**src/rtl/zynet_inference_sequencer.sv**
```systemverilog
// Runs one zyNet inference: pulses the network start, forwards one input frame,
// waits (bounded) for the class scores and reduces them to a signed argmax result.
`timescale 1ns/1ps
module zynet_inference_sequencer #(
  parameter int WORD_SIZE      = 16,
  parameter int OUTPUT_SIZE    = 10,
  parameter int FRAME_WORDS    = 256,
  parameter int TIMEOUT_CYCLES = 65535,
  parameter int CLASS_W        = $clog2(OUTPUT_SIZE)
) (
  input  logic                             clk_i,
  input  logic                             reset_i,
  input  logic                             req_i,
  output logic                             busy_o,
  input  logic [WORD_SIZE-1:0]             host_data_i,
  input  logic                             host_valid_i,
  output logic                             host_ready_o,
  output logic                             net_start_o,
  output logic [WORD_SIZE-1:0]             net_data_o,
  output logic                             net_valid_o,
  input  logic                             net_ready_i,
  input  logic [OUTPUT_SIZE*WORD_SIZE-1:0] net_data_i,
  input  logic                             net_valid_i,
  output logic                             net_yumi_o,
  output logic [CLASS_W-1:0]               class_o,
  output logic [WORD_SIZE-1:0]             score_o,
  output logic                             error_o,
  output logic                             result_valid_o,
  input  logic                             result_yumi_i
);

  localparam logic [2:0] S_IDLE   = 3'd0;
  localparam logic [2:0] S_START  = 3'd1;
  localparam logic [2:0] S_STREAM = 3'd2;
  localparam logic [2:0] S_WAIT   = 3'd3;
  localparam logic [2:0] S_ARGMAX = 3'd4;
  localparam logic [2:0] S_RESULT = 3'd5;

  localparam int CNT_W = $clog2(FRAME_WORDS + 1);
  localparam int TMO_W = $clog2(TIMEOUT_CYCLES + 1);
  localparam logic [CNT_W-1:0]   LAST_WORD = CNT_W'(FRAME_WORDS - 1);
  localparam logic [TMO_W-1:0]   LAST_TMO  = TMO_W'(TIMEOUT_CYCLES - 1);
  localparam logic [CLASS_W-1:0] LAST_IDX  = CLASS_W'(OUTPUT_SIZE - 1);

  logic [2:0]                  r_state;
  logic [2:0]                  w_next_state;
  logic [CNT_W-1:0]            r_word_cnt;
  logic [TMO_W-1:0]            r_tmo_cnt;
  logic signed [WORD_SIZE-1:0] r_scores [OUTPUT_SIZE];
  logic signed [WORD_SIZE-1:0] r_best_score;
  logic [CLASS_W-1:0]          r_best_idx;
  logic [CLASS_W-1:0]          r_idx;
  logic                        r_error;

  logic                        w_handshake;
  logic                        w_last_word;
  logic                        w_timeout;
  logic signed [WORD_SIZE-1:0] w_cand;
  logic                        w_better;

  assign w_handshake = (r_state == S_STREAM) && host_valid_i && net_ready_i;
  assign w_last_word = (r_word_cnt == LAST_WORD);
  assign w_timeout   = (r_tmo_cnt == LAST_TMO);
  assign w_cand      = r_scores[r_idx];
  // Strictly greater keeps the lowest index on ties.
  assign w_better    = (w_cand > r_best_score);

  always_comb begin
    w_next_state = r_state;
    case (r_state)
      S_IDLE:   if (req_i) w_next_state = S_START;
      S_START:  w_next_state = S_STREAM;
      S_STREAM: if (w_handshake && w_last_word) w_next_state = S_WAIT;
      S_WAIT: begin
        if (net_valid_i)    w_next_state = S_ARGMAX;
        else if (w_timeout) w_next_state = S_RESULT;
      end
      S_ARGMAX: if (r_idx == LAST_IDX) w_next_state = S_RESULT;
      S_RESULT: if (result_yumi_i) w_next_state = S_IDLE;
      default:  w_next_state = S_IDLE;
    endcase
  end

  always_ff @(posedge clk_i) begin
    if (reset_i) begin
      r_state      <= S_IDLE;
      r_word_cnt   <= '0;
      r_tmo_cnt    <= '0;
      r_best_score <= '0;
      r_best_idx   <= '0;
      r_idx        <= '0;
      r_error      <= 1'b0;
      for (int k = 0; k < OUTPUT_SIZE; k++) r_scores[k] <= '0;
    end else begin
      r_state <= w_next_state;
      case (r_state)
        S_START: r_word_cnt <= '0;
        S_STREAM: begin
          if (w_handshake) r_word_cnt <= r_word_cnt + 1'b1;
          if (w_handshake && w_last_word) r_tmo_cnt <= '0;
        end
        S_WAIT: begin
          r_tmo_cnt <= r_tmo_cnt + 1'b1;
          // A score vector arriving on the timeout cycle still wins.
          if (net_valid_i) begin
            for (int k = 0; k < OUTPUT_SIZE; k++)
              r_scores[k] <= net_data_i[k*WORD_SIZE +: WORD_SIZE];
            r_best_score <= net_data_i[WORD_SIZE-1:0];
            r_best_idx   <= '0;
            r_idx        <= CLASS_W'(1);
            r_error      <= 1'b0;
          end else if (w_timeout) begin
            r_best_score <= '0;
            r_best_idx   <= '0;
            r_error      <= 1'b1;
          end
        end
        S_ARGMAX: begin
          if (w_better) begin
            r_best_score <= w_cand;
            r_best_idx   <= r_idx;
          end
          r_idx <= r_idx + 1'b1;
        end
        default: ;
      endcase
    end
  end

  assign busy_o         = (r_state != S_IDLE);
  assign net_start_o    = (r_state == S_START);
  assign net_data_o     = host_data_i;
  assign net_valid_o    = (r_state == S_STREAM) && host_valid_i;
  assign host_ready_o   = (r_state == S_STREAM) && net_ready_i;
  assign net_yumi_o     = (r_state == S_WAIT) && net_valid_i;
  assign result_valid_o = (r_state == S_RESULT);
  assign class_o        = r_best_idx;
  assign score_o        = r_best_score;
  assign error_o        = r_error;

endmodule

```
**config.mk**
```make
export PLATFORM = asap7
export DESIGN_NAME = zynet_inference_sequencer
export DESIGN_NICKNAME = d
export VERILOG_FILES = /design/src/rtl/zynet_inference_sequencer.sv
export SDC_FILE = /design/constraint.sdc
export NUM_CORES = 1
export LEC_CHECK = 0
export BUFFER_PORTS_ARGS = -buffer_cell BUFx4_ASAP7_75t_R
export CELL_PAD_IN_SITES_DETAIL_PLACEMENT = 1
export CELL_PAD_IN_SITES_GLOBAL_PLACEMENT = 1
export CORE_UTILIZATION = 40
export CORNER = BC
export DETAILED_ROUTE_END_ITERATION = 16
export HOLD_SLACK_MARGIN = 2.0
export MAX_ROUTING_LAYER = M5
export PLACE_DENSITY_LB_ADDON = 0.1
export SYNTH_ARGS = -nofsm -noshare
export SYNTH_HDL_FRONTEND = slang
export SYNTH_SLANG_ARGS = --single-unit
```
**constraint.sdc**
```tcl
# times in ps, capacitances in fF
create_clock -name clk_i -period 320 [get_ports clk_i]
set_input_delay 32 -clock clk_i [delete_from_list [all_inputs] [get_ports clk_i]]
set_output_delay 32 -clock clk_i [all_outputs]
set_load 1 [all_outputs]
```
**asap7_excerpts/config.mk**
```make
# Excerpt of asap7/config.mk
# A value set with ?= is a default, which the design's own settings replace.
export DONT_USE_CELLS          = *x1p*_ASAP7* *xp*_ASAP7*
export DONT_USE_CELLS          += SDF* ICG*
export IO_PLACER_H             ?= M4
export IO_PLACER_V             ?= M5
export PLACE_DENSITY ?= 0.60
export MIN_ROUTING_LAYER       ?= M2
export MIN_CLK_ROUTING_LAYER   ?= M4
export MAX_ROUTING_LAYER       ?= M7
```
**asap7_excerpts/tech.lef**
```lef
# Excerpt of asap7/lef/asap7_tech_1x_201209.lef
LAYER M1
  TYPE ROUTING ;
  DIRECTION VERTICAL ;
  PITCH 0.036 ;
  WIDTH 0.018 ;
END M1
LAYER M2
  TYPE ROUTING ;
  DIRECTION HORIZONTAL ;
  WIDTH 0.018 ;
  PITCH 0.045 0.036 ;
END M2
LAYER M3
  TYPE ROUTING ;
  DIRECTION VERTICAL ;
  PITCH 0.036 ;
  WIDTH 0.018 ;
END M3
LAYER M4
  TYPE ROUTING ;
  DIRECTION HORIZONTAL ;
  PITCH 0.048 ;
  WIDTH 0.024 ;
END M4
LAYER M5
  TYPE ROUTING ;
  DIRECTION VERTICAL ;
  PITCH 0.048 ;
  WIDTH 0.024 ;
END M5
LAYER M6
  TYPE ROUTING ;
  DIRECTION HORIZONTAL ;
  PITCH 0.064 ;
  WIDTH 0.032 ;
END M6
LAYER M7
  TYPE ROUTING ;
  DIRECTION VERTICAL ;
  PITCH 0.064 ;
  WIDTH 0.032 ;
  TYPE ROUTING ;
  DIRECTION VERTICAL ;
END M7
# Excerpt of asap7/lef/asap7sc7p5t_28_R_1x_220121a.lef
SITE asap7sc7p5t
  CLASS CORE ;
  SIZE 0.054 BY 0.270 ;
END asap7sc7p5t
```
**asap7_excerpts/setRC.tcl**
```tcl
# Excerpt of asap7/setRC.tcl
# Resistance in kohm and capacitance in fF, per um of wire. Final timing uses extracted values instead.
set_layer_rc -layer M2 -resistance 4.62311E-02 -capacitance 1.84542E-01
set_layer_rc -layer M3 -resistance 3.63251E-02 -capacitance 1.53955E-01
set_layer_rc -layer M4 -resistance 2.03083E-02 -capacitance 1.89434E-01
set_layer_rc -layer M5 -resistance 1.93005E-02 -capacitance 1.71593E-01
set_layer_rc -layer M6 -resistance 1.18619E-02 -capacitance 1.76146E-01
set_layer_rc -layer M7 -resistance 1.25311E-02 -capacitance 1.47030E-01
set_wire_rc -signal -resistance 3.23151E-02 -capacitance 1.73323E-01
set_wire_rc -clock -resistance 5.13971E-02 -capacitance 1.44549E-01
```
**asap7_excerpts/cells.lib**
```liberty
/* Excerpt of the cell library that the flow read, with its values unchanged. Cells: for some kinds
   of gate, the type with the most instances after synthesis (run 1). It also covers part of the
   worst setup path after layout (run 1). Delay tables are given for some arcs of that path, cut to
   the rows and columns near its slews and loads. Of an arc's conditions, only those that set its
   delay on the path are kept. The other tables are samples, cut to their first index points. All
   files have the units and conditions of the first. Everything else is left out. */
/* asap7/lib/NLDM/asap7sc7p5t_AO_RVT_FF_nldm_211120.lib.gz */
library (asap7sc7p5t_AO_RVT_FF_nldm_211120) {
  delay_model : table_lookup;
  capacitive_load_unit (1,ff);
  leakage_power_unit : "1pW";
  time_unit : "1ps";
  voltage_unit : "1V";
  nom_temperature : 0;
  nom_voltage : 0.77;
  operating_conditions (PVT_0P77V_0C) {
    process : 1;
    temperature : 0;
    voltage : 0.77;
  }
  lu_table_template (delay_template_7x7_x1) {
    variable_1 : input_net_transition;
    variable_2 : total_output_net_capacitance;
  }
  cell (AOI211x1_ASAP7_75t_R) {
    area : 0.17496;
    pin (Y) {
      direction : output;
      function : "(!A1 * !B * !C) + (!A2 * !B * !C)";
      timing () {
        related_pin : "A2";
        timing_sense : negative_unate;
        timing_type : combinational;
        cell_rise (delay_template_7x7_x1) {
          index_1 ("5, 10");
          index_2 ("0.72, 1.44, 2.88");
          values ( \
            "9.44511, 12.2701, 17.7861", \
            "10.3902, 13.2441, 18.8018" \
          );
        }
      }
    }
    pin (A1) {
      direction : input;
      capacitance : 0.91577;
    }
    pin (A2) {
      direction : input;
      capacitance : 0.997;
    }
    pin (B) {
      direction : input;
      capacitance : 0.975073;
    }
    pin (C) {
      direction : input;
      capacitance : 1.05968;
    }
  }
}
/* asap7/lib/NLDM/asap7sc7p5t_INVBUF_RVT_FF_nldm_220122.lib.gz */
library (asap7sc7p5t_INVBUF_RVT_FF_nldm_211120) {
  lu_table_template (delay_template_7x7_x1) {
    variable_1 : input_net_transition;
    variable_2 : total_output_net_capacitance;
  }
  cell (BUFx6f_ASAP7_75t_R) {
    area : 0.1458;
    pin (Y) {
      direction : output;
      function : "A";
      timing () {
        related_pin : "A";
        timing_sense : positive_unate;
        timing_type : combinational;
        cell_fall (delay_template_7x7_x1) {
          index_1 ("10, 20, 40");
          index_2 ("2.88, 5.76, 11.52, 23.04");
          values ( \
            "13.3651, 14.9841, 17.745, 22.5971", \
            "16.4406, 18.0847, 20.795, 25.6444", \
            "20.8547, 22.59, 25.426, 30.38" \
          );
        }
      }
    }
    pin (A) {
      direction : input;
      capacitance : 1.33316;
    }
  }
}
/* asap7/lib/NLDM/asap7sc7p5t_OA_RVT_FF_nldm_211120.lib.gz */
library (asap7sc7p5t_OA_RVT_FF_nldm_211120) {
  lu_table_template (delay_template_7x7_x1) {
    variable_1 : input_net_transition;
    variable_2 : total_output_net_capacitance;
  }
  power_lut_template (power_template_7x7_x1) {
    variable_1 : input_transition_time;
    variable_2 : total_output_net_capacitance;
  }
  cell (OA211x2_ASAP7_75t_R) {
    area : 0.11664;
    leakage_power () {
      value : 109.87;
    }
    pin (Y) {
      direction : output;
      function : "(A1 * B * C) + (A2 * B * C)";
      internal_power () {
        related_pin : "C";
        when : "(!A1 * A2 * B)";
        rise_power (power_template_7x7_x1) {
          index_1 ("5, 10");
          index_2 ("1.44, 2.88");
          values ( \
            "0.241871, 0.248194", \
            "0.239628, 0.245737" \
          );
        }
      }
    }
    pin (A1) {
      direction : input;
      capacitance : 0.541166;
    }
    pin (A2) {
      direction : input;
      capacitance : 0.570419;
    }
    pin (B) {
      direction : input;
      capacitance : 0.437017;
    }
    pin (C) {
      direction : input;
      capacitance : 0.447261;
    }
  }
  cell (OA22x2_ASAP7_75t_R) {
    area : 0.1458;
    pin (Y) {
      direction : output;
      function : "(A1 * B1) + (A1 * B2) + (A2 * B1) + (A2 * B2)";
      timing () {
        related_pin : "B1";
        timing_sense : positive_unate;
        timing_type : combinational;
        when : "(A1 * A2 * !B2)";
        cell_fall (delay_template_7x7_x1) {
          index_1 ("5, 10");
          index_2 ("1.44, 2.88");
          values ( \
            "18.8804, 21.3939", \
            "20.0223, 22.5386" \
          );
        }
      }
    }
    pin (A1) {
      direction : input;
      capacitance : 0.610814;
    }
    pin (A2) {
      direction : input;
      capacitance : 0.649591;
    }
    pin (B1) {
      direction : input;
      capacitance : 0.563203;
    }
    pin (B2) {
      direction : input;
      capacitance : 0.618206;
    }
  }
}
/* asap7/lib/NLDM/asap7sc7p5t_SIMPLE_RVT_FF_nldm_211120.lib.gz */
library (asap7sc7p5t_SIMPLE_RVT_FF_nldm_250407) {
  lu_table_template (delay_template_7x7) {
    variable_1 : input_net_transition;
    variable_2 : total_output_net_capacitance;
  }
  cell (AND4x1_ASAP7_75t_R) {
    area : 0.10206;
    pin (Y) {
      direction : output;
      function : "(A * B * C * D)";
      timing () {
        related_pin : "B";
        timing_sense : positive_unate;
        timing_type : combinational;
        cell_rise (delay_template_7x7) {
          index_1 ("5, 10");
          index_2 ("1.44, 2.88, 5.76");
          values ( \
            "23.2283, 28.0631, 36.4554", \
            "24.134, 28.9659, 37.358" \
          );
        }
      }
    }
    pin (A) {
      direction : input;
      capacitance : 0.65759;
    }
    pin (B) {
      direction : input;
      capacitance : 0.613859;
    }
    pin (C) {
      direction : input;
      capacitance : 0.612111;
    }
    pin (D) {
      direction : input;
      capacitance : 0.630056;
    }
  }
  cell (NAND2x1_ASAP7_75t_R) {
    area : 0.08748;
    cell_leakage_power : 73.0228;
    leakage_power () {
      value : 73.0228;
    }
    pin (Y) {
      direction : output;
      function : "(!A) + (!B)";
    }
    pin (A) {
      direction : input;
      capacitance : 1.07898;
    }
    pin (B) {
      direction : input;
      capacitance : 1.08055;
    }
  }
  cell (NOR2x2_ASAP7_75t_R) {
    area : 0.1458;
    pin (Y) {
      direction : output;
      function : "(!A * !B)";
      timing () {
        related_pin : "B";
        timing_sense : negative_unate;
        timing_type : combinational;
        cell_fall (delay_template_7x7) {
          index_1 ("20, 40");
          index_2 ("5.76, 11.52");
          values ( \
            "15.7468, 22.679", \
            "20.1329, 28.7236" \
          );
        }
      }
    }
    pin (A) {
      direction : input;
      capacitance : 2.10831;
    }
    pin (B) {
      direction : input;
      capacitance : 2.22658;
    }
  }
}
/* asap7/lib/NLDM/asap7sc7p5t_SEQ_RVT_FF_nldm_220123.lib */
library (asap7sc7p5t_SEQ_RVT_FF_nldm_220123) {
  power_lut_template (passive_power_template_7x1) {
    variable_1 : input_transition_time;
  }
  cell (DFFHQNx1_ASAP7_75t_R) {
    area : 0.2916;
    leakage_power () {
      value : 150.698;
    }
    pin (QN) {
      direction : output;
      function : "IQN";
    }
    pin (CLK) {
      direction : input;
      capacitance : 0.52201;
      internal_power () {
        when : "(!D * !QN)";
        fall_power (passive_power_template_7x1) {
          index_1 ("5, 10");
          values ( \
            "0.729938, 0.724046" \
          );
        }
      }
    }
    pin (D) {
      direction : input;
      capacitance : 0.62135;
    }
    ff (IQN,IQNN) {
      clocked_on : "CLK";
      next_state : "!D";
    }
  }
}
```
---- Yosys cells after proc, flatten, opt, wreduce, memory -nomap -nowiden ----
Memory sizes are Yosys's and may differ from the RTL's. A register that Yosys moved wholly into a read port is not among the register bits.
Cells that the tools add are included.
operators by class
  $add $sub $neg .......................... 3
  multipliers ............................. 0
  div/mod/pow operators ................... 0
  order comparisons ....................... 1
  eq/ne operators ......................... 16
  shifts and indexed selects .............. 0
  multiplexer cells ....................... 41
  bitwise gates (word level) .............. 10
  reduce and logical (&&, ||, !) cells .... 17
operators with widths
  operator               number
  $mux 16                14
  $pmux 16 s2            2
  $mux 4                 6
  $mux 3                 6
  $pmux 3 s6             1
  $pmux 9 s2             1
  $add 16x1->16 const B  1
  $eq 16x16->1 const B   1
  $gt 16x16->1           1
  $pmux 4 s2             2
  $ne 2x2->1 const B     5
  $or 1x1->1             10
  $add 9x1->9 const B    1
  $eq 9x8->1 const B     1
  $mux 9                 1
  $mux 1                 8
  $reduce_and 2->1       4
  $reduce_bool 2->1      4
  $eq 3x2->1 const B     2
  $eq 3x3->1 const B     2
  $logic_and 1x1->1      5
  $reduce_and 5->1       1
  $add 4x1->4 const B    1
  $eq 4x4->1 const B     1
  other kinds (6)        7
storage, ports and cells
  register bits ........................... 53
  bits in latches ......................... 0
  bits in writable memories ............... 160
  bits in read-only memories .............. 0
  output and inout port bits .............. 43
  word-level logic and storage cells ...... 96
  memories kept ........................... 1
memory list
  memory    depth  bits a word  rd ports  clocked after memory_dff  write ports  line  source
  r_scores  10     16           1         1                         10           49    logic signed [WORD_SIZE-1:0] r_scores [OUTPUT_SIZE];

---- Longest topological paths before layout ----
Gate-level depths: netlist (run 1).
  word-level depth ........................ 6
  gate-level depth with buffers ........... 15
  depth with buffers taken out ............ 11

---- Worst setup path after synthesis (run 1) ----
No wires, ideal clock.
  path kind ............................... register -> register
  from .................................... reg with a tool-made name
  to ...................................... reg r_best_idx[1], in the netlist class_o[1]
  arrival ................................. 314.0 ps
  data required time ...................... 305.0 ps
  path slack .............................. -9.0 ps
  stages on the path, launching flop included .. 14
  buffers on the path ..................... 3
  period minus slack after synthesis ...... 329.0 ps
  cell sequence ........................... DFFHQNx1 -> INVx2 -> BUFx2 -> BUFx2 -> AO21x1 -> AO221x1 -> OAI22x1 -> XNOR2x2 -> OR3x1 -> OA31x2 -> OA31x2 -> BUFx2 -> OR4x1 -> OAI21x1
RTL lines
  item                    line  source
  end signal: assignment  121   r_best_idx <= r_idx;
  end: declaration        51    logic [CLASS_W-1:0] r_best_idx;

---- Use of the excerpt's cells after synthesis (run 1) ----
cells by type
  cell              number  area (um2)
  DFFHQNx1          217     63.277
  NAND2x1           177     15.484
  OA211x2           168     19.596
  AOI211x1          16      2.799
  OA22x2            11      1.604
  BUFx6f            6       0.875
  AND4x1            2       0.204
  NOR2x2            1       0.146
  other types (27)  573     53.071
  total             1171    157.056

---- Worst setup path after layout (run 1), arc by arc ----
Extracted parasitics: loads include the wires, and delays are computed at the effective capacitance, not at the whole load.
start of the path
  path kind ............................... register -> register
  clock arrival at the launching flip-flop .. 74.2 ps
arcs
  cell      arc        transitions   wire delay to the input (ps)  slew at the input (ps)  load capacitance (fF)  cell delay (ps)
  DFFHQNx2  CLK -> QN  rise -> fall  0.0                           11.6                    2.19                   44.0
  BUFx6f    A -> Y     fall -> fall  0.2                           18.7                    17.11                  21.8
  BUFx6f    A -> Y     fall -> fall  1.5                           20.2                    4.61                   17.2
  AND2x2    A -> Y     fall -> fall  0.8                           8.5                     0.70                   14.8
  AO21x1    B -> Y     fall -> fall  0.0                           5.5                     1.45                   17.2
  AO221x1   A2 -> Y    fall -> fall  0.2                           11.0                    0.77                   22.5
  OA22x2    B1 -> Y    fall -> fall  0.1                           9.0                     1.82                   20.4
  XNOR2x2   B -> Y     fall -> rise  0.2                           9.7                     0.68                   20.5
  AND4x1    B -> Y     rise -> rise  0.1                           7.0                     2.99                   28.5
  AND3x1    B -> Y     rise -> rise  0.5                           24.2                    1.27                   22.1
  OA31x2    A3 -> Y    rise -> rise  0.1                           12.5                    1.33                   20.1
  OA31x2    A3 -> Y    rise -> rise  0.1                           9.4                     5.43                   25.7
  NOR2x2    B -> Y     rise -> fall  1.0                           22.5                    8.55                   19.3
  BUFx6f    A -> Y     fall -> fall  0.6                           37.6                    5.55                   21.6
  AOI211x1  A2 -> Y    fall -> rise  0.9                           9.9                     0.75                   10.5
at the end point
  arrival ................................. 406.8 ps
  data required time ...................... 377.5 ps
  path slack .............................. -29.3 ps

==> impl_results.md, run 1 <==
- YS warnings: 7
- Setup violators final: 20
- Floorplan Core Area: 390 µm²
- Synthesized Nets: around 1.4k
- Max-slew violations: 0
- Vias/cell: 7.19
- Pwr Total: between 4 and 5 mW
- Synthesized instance count: roughly 1.2k
- Syn_area_per_cell: approximately 0.13 µm²
- Sw Share: between 30 and 40%
- First-pass iteration count of the detailed router: 4
- Crit-path max FO: 8
- Final worst slack: -29.3 ps
- Cell row count: 73
- Drt total wl: around 4800 µm
- Layout cell share with drive strength beyond 1: 58.2%
- M2 Use GR: between 20 and 30%
- GR Layer Usage M3: between 20 and 25%
- Gate power share: roughly 43%
- Status: complete, but fails checks
- Slew Limit Headroom: about 58%
- DRC viols: 0
- Worst path required time: roughly 380 ps
- Power per cell area: approximately 19000 nW/µm²
- Post-synthesis cell area: 157 µm²
- Library cells used by synthesis: 35
- Storage cell area: approximately 63 µm²
- Die W: roughly 22 µm
- P_int: approximately 2.8 mW
- Cell taking the most area after synthesis: DFFHQNx1
- Critical Path AT: approximately 410 ps
- # diodes: 0
- CTS Buffer Depth: 3
- Clk_skew: about 6.7 ps
- Endpoint type of the worst setup path: flip-flop
- Unrepaired setup endpoints after global routing: true
- Sink Count: approximately 220
- Pleak: around 150 nW
- Sw Pwr: 1.24 mW
- Synth top area cells: DFFHQNx1 40%, OA211x2 12%, NAND2x1 9.9%
- Peak VDD IR: 0.00465 V
- # fillers: about 2.8k
- Largest net degree at the start of global routing: 65
- Most common cell after layout, fill and taps aside: BUFx2
- First-pass GRT wire length: around 7100 µm
- Hold Fails Final Rpt: 0
- Vias in the first global route: 12.7k
- Tcrit/Tclk final: 109%
- # nets final: approximately 1.9k
- Worst skew pair latency: approximately 76 ps
- Post-route ant nets: 0
- Reg power frac: between 30% and 40%
- Worst-path clk slew: between 10 and 15 ps
- FF+latch count, synth: about 220
- CTS tree: built
- Max-cap violations: 0
- CTS Buf Count: 27
- Multi-input logic area: roughly 83 µm²
- I/O pin cnt: 226
- GR Util All Layers: around 15%
- GRT busiest layer: M2
- Worst hold margin: approximately 5.6 ps
- Via Count: 13.5k
- Worst Hold Class: in2reg
- Commonest cells after routing, fill and taps aside: 350 x BUFx2, 215 x DFFHQNx1, 196 x BUFx4, 176 x NAND2x1, 168 x OA211x2
- Overflow after GRT: 0
- Port buffer count: between 150 and 200
- H-tree depth: 1
- Clock Power Share: between 20% and 30%
- Iter 0 DRT Violations: 302
- Area grow syn2layout: 36.6%
- Gp weighted congestion: about 0.69
- Final min period: ~350 ps
- Register area share after synthesis: approximately 40%
- Share of the synthesized area in the top cell type: between 40 and 50%
- DIE AREA: roughly 480 µm²
- Die Height: between 20 and 25 µm
- Slew @ Worst Pin: 136 ps
- Peak Freq: between 2000 and 3000 MHz
- Starting Density: 40.3%
- Crit path launch type: flip-flop
- GR M4 Demand/Resource: ~2.2%
- Violated checks: setup timing
- Post-DP HPWL: between 3000 and 4000 µm
- Post-DR wirelength/cell: 2.57 µm
- CTS root buf: BUFx4
- Crit path kind: reg2reg
## synthesized netlist by cell type
| library cell | instances |
|---|---|
| OA31x2 | 3 |
| OAI22x1 | 4 |
| OA211x2 | 168 |
| DFFHQNx1 | 217 |
| AOI21x1 | 19 |
| MAJx2 | 3 |
| XNOR2x2 | 11 |
| INVx2 | 2 |
| NOR2x2 | 1 |
| BUFx6f | 6 |
| BUFx3 | 3 |
| AND2x2 | 94 |
| AO221x1 | 17 |
| AOI22x1 | 5 |
| NAND2x1 | 177 |
| OA21x2 | 20 |
| OR2x2 | 7 |
| AO22x1 | 17 |
| AO33x2 | 1 |
| OAI21x1 | 20 |
| AOI221x1 | 2 |
| OA33x2 | 1 |
| AOI211x1 | 16 |
| INVx1 | 42 |
| NOR2x1 | 14 |
| BUFx2 | 104 |
| XOR2x2 | 9 |
| OA22x2 | 11 |
| OR5x1 | 4 |
| AND3x1 | 30 |
| AO21x1 | 97 |
| AND4x1 | 2 |
| OR3x1 | 33 |
| NOR3x1 | 1 |
| OR4x1 | 10 |
## repair_timing
item | 4_1_cts | 5_1_grt
cloned | 6 | 0
hold buffers | 306 | 39
setup endpoints to repair | 20 | 20
gates resized for setup | 16 | 8
setup buffers | 6 | 1
pin swaps | 6 | 10
endpoints found under the hold margin | 186 | 52
## sequential cells by signal, indices dropped and copies added, names as in the netlist, named ones only
name        flops
r_scores      160
r_state         3
score_o        16
r_tmo_cnt      16
class_o         4
r_idx           4
r_word_cnt      9
error_o         1
## path summary, 6_finish.rpt
check,from,end,cells past startpoint,slack (ps)
setup / recovery,flip-flop,score_o[13],14,-29
hold / removal,net_ready_i,r_word_cnt[0],5,6
setup reg to reg,flip-flop,score_o[13],14,-29
hold reg to reg,score_o[0],score_o[0],1,41
## per-layer routing
layer  wire, µm  vias up
M1            -     5225
M3         2350      627
M2         2010     7448
M7            0        -
M6            0        0
M5          161        0
M4          293      171
## power groups by stage
stage,combinational [mW],clock [mW],sequential [mW]
after CTS,1.69,0.945,1.37
final,1.71,0.936,1.37
after floorplan,1.20,0,1.37
after detailed placement,1.58,0,1.41
after global placement,1.57,0,1.41
after global routing,1.77,0.979,1.38
## through the flow
step                utilization, %  instances  instance area [µm²]  setup WS [ps]  setup TNS (ps)
detailed placement            46.2       1472                  180          -28.9            -527
global placement              46.2       1472                  180          -24.7            -446
finish                        55.1       1874                  214          -29.3            -517
global route                  55.1       1874                  214          -36.6            -654
floorplan                        -       1171                  157          -7.68           -74.7
CTS                           54.2       1834                  211          -25.2            -433
## cell families (layout without fill, tap and decap cells)
kind of cell,count (synthesis),count (layout),synth area share [%]
compound gates,401,401,29.6
xor+xnor,20,20,2.04
fa+ha+maj,3,3,0.251
buf+inv,157,714,6.80
flops,217,217,40.3
simple gates,373,373,21.0
## cell type report
type                            count  share of cell area [%]
Clock buffer                       43                    3.24
Inverter                           44                   0.918
Multi-Input combinational cell    797                    38.9
Clock inverter                      1                  0.0340
Timing Repair Buffer              626                    25.4
Tap cell                          146                    1.98
Sequential cell                   217                    29.5
## critical path, stage by stage (launching register included)
cell and delay (ps):
DFFHQNx2 44, BUFx6f 22, BUFx6f 17, AND2x2 15
AO21x1 17, AO221x1 22, OA22x2 20, XNOR2x2 20
AND4x1 28, AND3x1 22, OA31x2 20, OA31x2 26
NOR2x2 19, BUFx6f 22, AOI211x1 10
No activity file was read; power rests on OpenSTA's default activity.
==> run 2, diff against run 1 <==
Settings changed: CORE_UTILIZATION 40 to 45.
Clock period 320 ps to 341 ps, I/O delays scaled along.
==> impl_results.md, run 2 (same netlist as run 1, synthesis figures left out) <==
- Post-route ant nets: 0 (unchanged)
- Worst Hold Class: in2reg
- Placed instance area: 177 µm² (-1.7%)
- # diodes: 0 (unchanged)
- Total negative slack: -100 ps (+417 ps)
- Top delay family on crit path: compound AO/OA/AOI/OAI gates
- Worst-path clk slew: 12 ps (about the same)
- First-pass iteration count of the detailed router: 4 (unchanged)
- Vias/cell: 7.37 (+2.5%)
- Sink Count: 217 (unchanged)
- Die W: 20.7 µm (-5.2%)
- Crit path kind: reg2reg
- Layout cell share with drive strength beyond 1: 56.9% (-1.3 points)
- Place WS: -4.48 ps (+24.5 ps)
- Starting Density: 45.9% (+5.6 points)
- Area grow syn2layout: 33.5%
- CP bufs+invs: 3 (unchanged)
- Max-cap violations: 0 (unchanged)
- Flop2flop setup slack: -6 ps (+23 ps)
- Unrepaired setup endpoints after global routing: true
- Top Metal Used: M5
- Port buffer count: 193 (unchanged)
- M2 wire length: 1850 µm (-8.3%)
- DR WL M3: 2370 µm (+1.2%)
- Final worst slack: -6.45 ps (+22.9 ps)
- Cells after DPL: 1433 (-2.6%)
- Final design utilization: 61.3% (+6.2 points)
- Overflow after GRT: 0 (unchanged)
- CTS tree: built
- Max-slew violations: 0 (unchanged)
- Endpoint type of the worst setup path: flip-flop
- # nets final: 1846 (-2.6%)
- Power per cell area: 17400 nW/µm² (-7.2%)
- Hold Fails Final Rpt: 0 (unchanged)
- Worst path required time: 398 ps (+20 ps)
- Pleak: 144 nW (-3.7%)
- Crit-path max FO: 6 (-2)
- Largest net degree at the start of global routing: 73 (+12%)
- Peak Freq: 2880 MHz (+0.54%)
- Cell row count: 68 (-6.8%)
- Tcrit/Tclk final: 102% (-7.3 points)
- Cell Chain, Critical Path: BUFx6f -> BUFx12f -> AND2x4 -> AO21x1 -> AO221x1 -> OA22x2 -> XNOR2x2 -> AND4x1 -> AND3x1 -> OA31x2 -> OA31x2 -> NOR2x2 -> BUFx6f -> AOI211x1
- Fin area: 210 µm² (-2.3%)
- Iter 0 DRT Violations: 346 (+15%)
- Worst Hold Depth: 3 (-2)
- Reg-to-reg endpoint: score_o[5]
- WL M4: 359 µm (+23%)
- Clk_skew: 5.17 ps (-1.53 ps)
- DIE AREA: 428 µm² (-10%)
- Floorplan Core Area: 342 µm² (-12%)
- Peak VDD IR: 0.00674 V (+45%)
- Status: complete, but fails checks
- Slowest cell delay on critical path: 44 ps (about the same)
- Setup violators final: 20 (unchanged)
- CTS root buf: BUFx4
- First-pass GRT wire length: 7160 µm (+0.29%)
- Violated checks: setup timing
- Pwr Total: 3.65 mW (-9.3%)
- Post-route insts no fill: 1815 (-3.1%)
- Via Count: 13.4k (-0.71%)
- Die Height: 20.7 µm (-5.2%)
- Drt total wl: 4740 µm (-1.6%)
- Worst hold margin: 4.27 ps (-1.31 ps)
- Worst skew pair latency: 73 ps (-3 ps)
- Slew @ Worst Pin: 156 ps (+20.4 ps)
- Slew Limit Headroom: 51.2% (-6.4 points)
- Max reg flops: 160 (unchanged)
- Post-DP HPWL: 3010 µm (-6.8%)
- GR Util All Layers: 17.0% (+1.7 points)
- Top reg by flops: r_scores
- CP max-delay cell: DFFHQNx2
- H-tree depth: 1 (unchanged)
- CTS Buffer Depth: 3 (unchanged)
- Post-DR wirelength/cell: 2.61 µm (+1.6%)
- Critical Path AT: 404 ps (-2 ps)
- Gp weighted congestion: 0.623 (-10%)
- Final min period: 347 ps (-1.86 ps)
- Crit path launch type: flip-flop
- Vias in the first global route: 12.7k (-0.36%)
- Worst hold endpoint: r_state[2]
- Commonest cells after routing, fill and taps aside: 333 x BUFx2, 216 x DFFHQNx1, 196 x BUFx4, 176 x NAND2x1, 168 x OA211x2
- Hold Crit Start: reset_i
- I/O pin cnt: 226 (unchanged)
- Most common cell after layout, fill and taps aside: BUFx2
- DRC viols: 0 (unchanged)
- CTS Buf Count: 27 (unchanged)
- Reg2reg path depth: 14 (unchanged)
run 2: worst min-delay path: cells and delay by family:
family | cells | cell delay [ps]
AO/OA/AOI/OAI | 1 | 12
buffers and inverters | 2 | 38
run 2: worst max-delay path by stage:
stage	depth (start not counted)	to	slack [ps]	startpoint
2_1_floorplan	13	class_o[1]	12	flip-flop
5_1_grt	14	score_o[6]	-15	flip-flop
6_report	14	score_o[5]	-6	flip-flop
3_3_place_gp	13	class_o[2]	-4	flip-flop
3_5_place_dp	13	class_o[2]	-4	flip-flop
4_1_cts	14	score_o[5]	-3	flip-flop
run 2: timing repair:
item / 4_1_cts / 5_1_grt
setup buffers: 9 / 0
cloned: 4 / 0
pin swaps: 6 / 5
endpoints found under the setup margin: 17 / 20
gates resized for setup: 27 / 0
endpoints found under the hold margin: 184 / 34
hold buffers: 300 / 24
run 2: where the power goes:
group | leakage (nW) | switching [mW] | internal (mW)
sequential | 35.8 | 0.115 | 1.18
combinational | 103 | 0.674 | 0.871
clock | 5.35 | 0.354 | 0.456
run 2: layer usage:
layer  vias to the layer above  track usage [%]
M7                           -                -
M4                         170             2.33
M1                        5126                -
M3                         734             27.5
M2                        7345             30.6
M6                           0                -
M5                           0             2.69
run 2: final cells by class:
class,count,area (µm²)
fillers,2525,132
clock buffers,44,6.33
clock inverters,1,0.321
well taps,136,3.97
repair buffers,576,50.4
multi-input cells,797,83.3
flip-flops and latches,217,63.3
inverters,44,2.01
==> run 3, diff against run 2 <==
==> constraint.sdc (replaced) <==
# times in ps, capacitances in fF
create_clock -name clk_i -period 341 [get_ports clk_i]
set_input_delay 85.25 -clock clk_i [delete_from_list [all_inputs] [get_ports clk_i]]
set_output_delay 85.25 -clock clk_i [all_outputs]
set_load 1 [all_outputs]
==> impl_results.md, run 3 (same netlist as run 1, synthesis figures left out) <==
- Max-cap violations: 0 (unchanged)
- Cells after DPL: 1434 (+0.070%)
- First-pass GRT wire length: 6270 µm (-12%)
- Total negative slack: -192 ps (-92.4 ps)
- I/O pin cnt: 226 (unchanged)
- Crit path launch type: flip-flop
- Max reg flops: 160 (unchanged)
- Peak VDD IR: 0.00588 V (-13%)
- Unrepaired setup endpoints after global routing: true
- Setup violators final: 20 (unchanged)
- Crit path kind: reg2reg
- Sw Share: 31.5% (+0.13 points)
- Sw Pwr: 1.12 mW (-2.2%)
- Final worst slack: -14.5 ps (-8.07 ps)
- Vias/cell: 7.86 (+6.6%)
- Port buffer count: 193 (unchanged)
- Status: complete, but fails checks
- WL M4: 334 µm (-7.0%)
- CTS root buf: BUFx4
- Worst-path clk slew: 13 ps (about the same)
- CTS Buf Count: 26 (-3.7%)
- # diodes: 0 (unchanged)
- Slew @ Worst Pin: 154 ps (-1.94 ps)
- Worst hold endpoint: r_scores[1][0]
- CTS Buffer Depth: 3 (unchanged)
- Layout cell share with drive strength beyond 1: 47.0% (-9.9 points)
- Tcrit/Tclk final: 104% (+2.4 points)
- Hold buffers post-CTS: 0 (-100%)
- Post-DP HPWL: 3010 µm (about the same)
- Die Height: 20.7 µm (unchanged)
- Hold Fails Final Rpt: 0 (unchanged)
- Reg2reg path depth: 15 (+1)
- Reg power frac: 36.2% (+0.8 points)
- Gate power share: 42.4% (about the same)
- First-pass iteration count of the detailed router: 4 (unchanged)
- Clk_skew: 6.43 ps (+1.26 ps)
- Violated checks: setup timing
- Gp weighted congestion: 0.618 (-0.77%)
- Max-slew violations: 0 (unchanged)
- Place WS: -8.16 ps (-3.68 ps)
- Cell row count: 68 (unchanged)
- Largest net degree at the start of global routing: 74 (+1.4%)
- DIE AREA: 428 µm² (unchanged)
- DRC viols: 0 (unchanged)
- Pleak: 131 nW (-9.1%)
- Reg-to-reg endpoint: score_o[3]
- CTS tree: built
- Top reg by flops: r_scores
- Worst Hold Depth: 2 (-1)
- Post-DR wirelength/cell: 2.82 µm (+8.0%)
- Crit-path max FO: 13 (+7)
- DR WL M3: 1950 µm (-18%)
- Final min period: 356 ps (+8.07 ps)
- Die W: 20.7 µm (unchanged)
- # nets final: 1531 (-17%)
- Pwr Total: 3.55 mW (-2.6%)
- Via Count: 11.8k (-12%)
- Commonest cells after routing, fill and taps aside: 216 x DFFHQNx1, 197 x BUFx4, 176 x NAND2x1, 168 x OA211x2, 97 x AO21x1
- GR Util All Layers: 14.9% (-2.1 points)
- Slew Limit Headroom: 51.8% (+0.61 points)
- Post-route ant nets: 0 (unchanged)
- Most common cell after layout, fill and taps aside: DFFHQNx1
- Worst Hold Class: in2reg
- Overflow after GRT: 0 (unchanged)
- Endpoint type of the worst setup path: flip-flop
- Hold Crit Start: net_data_i[16]
- Peak Freq: 2810 MHz (-2.3%)
- Area grow syn2layout: 18.7%
- Flop2flop setup slack: -15 ps (-8 ps)
- Final design utilization: 54.5% (-6.8 points)
- Iter 0 DRT Violations: 271 (-22%)
- # fillers: 2337 (-7.4%)
- Starting Density: 45.9% (unchanged)
- Power per cell area: 19100 nW/µm² (+9.5%)
- M2 wire length: 1790 µm (-3.0%)
- Post-route insts no fill: 1499 (-17%)
- H-tree depth: 1 (unchanged)
- Critical Path AT: 420 ps (+16 ps)
- P_int: 2.43 mW (-2.7%)
- Clock Power Share: 21.5% (-0.7 points)
- Worst skew pair latency: 74 ps (about the same)
- Sink Count: 217 (unchanged)
- Drt total wl: 4230 µm (-11%)
- Floorplan Core Area: 342 µm² (unchanged)
- Worst path required time: 406 ps (+8 ps)
- Vias in the first global route: 10.8k (-15%)
## run 3: cell count changes in the layout (fill, tap and decap cells not counted), sizes merged
cell     before  now
CKINVDC       1    0
INV          44   45
BUF         620  304
## run 3: routing by layer
| layer | up-vias | GRT usage [%] | share of wire [%] |
|---|---|---|---|
| M1 | 4495 | - | - |
| M2 | 6478 | 28.5 | 42 |
| M3 | 637 | 22.3 | 46 |
| M4 | 165 | 2.52 | 7.9 |
| M5 | 0 | 2.52 | 3.5 |
| M6 | 0 | - | 0 |
| M7 | - | - | 0 |
## run 3: critical path: stages, from the launching register on
cell	delay [ps]
DFFHQNx2	44
BUFx6f	21
INVx6	10
BUFx6f	17
OR3x1	23
BUFx6f	17
OA22x2	24
XNOR2x2	21
AND4x1	28
AND3x1	21
OA31x2	21
OA31x2	26
BUFx3	17
BUFx3	13
OR3x1	11
OA211x2	20
## run 3: worst max path at each step
stage	end	slack, ps	cells past startpoint
floorplan	class_o[1]	12	13
global placement	class_o[3]	-7	13
detailed placement	class_o[2]	-8	13
CTS	score_o[4]	-6	14
global route	score_o[4]	-21	16
finish	score_o[3]	-15	15
## run 3: cell type report
class	instances	area [µm²]	share of cell area [%]
Inverter	44	2.03	1.09
Clock inverter	1	0.0729	0.0391
Sequential cell	217	63.3	33.9
Timing Repair Buffer	262	27.8	14.9
Clock buffer	42	5.86	3.14
Multi-Input combinational cell	797	83.4	44.7
Tap cell	136	3.97	2.13
## run 3: timing repair
action                                 in CTS  in global routing
setup endpoints to repair                  17                 20
resized for setup                          19                 14
setup buffers                               8                  6
pin swaps                                   6                 15
cloned                                      5                  3
endpoints found under the hold margin       0                  0
## run 3: power groups by stage
stage	Clock (mW)	Combinational (mW)	Sequential, mW
floorplan	0	1.12	1.29
global placement	0	1.42	1.32
detailed placement	0	1.42	1.32
CTS	0.772	1.46	1.29
global route	0.804	1.56	1.29
finish	0.762	1.51	1.29
## run 3: metrics by stage
step	hold slack, ps	cell area, µm²
after floorplan	39.0	157
after global placement	40.1	177
after detailed placement	40.1	177
after CTS	33.4	185
after global routing	29.6	186
final	36.7	186
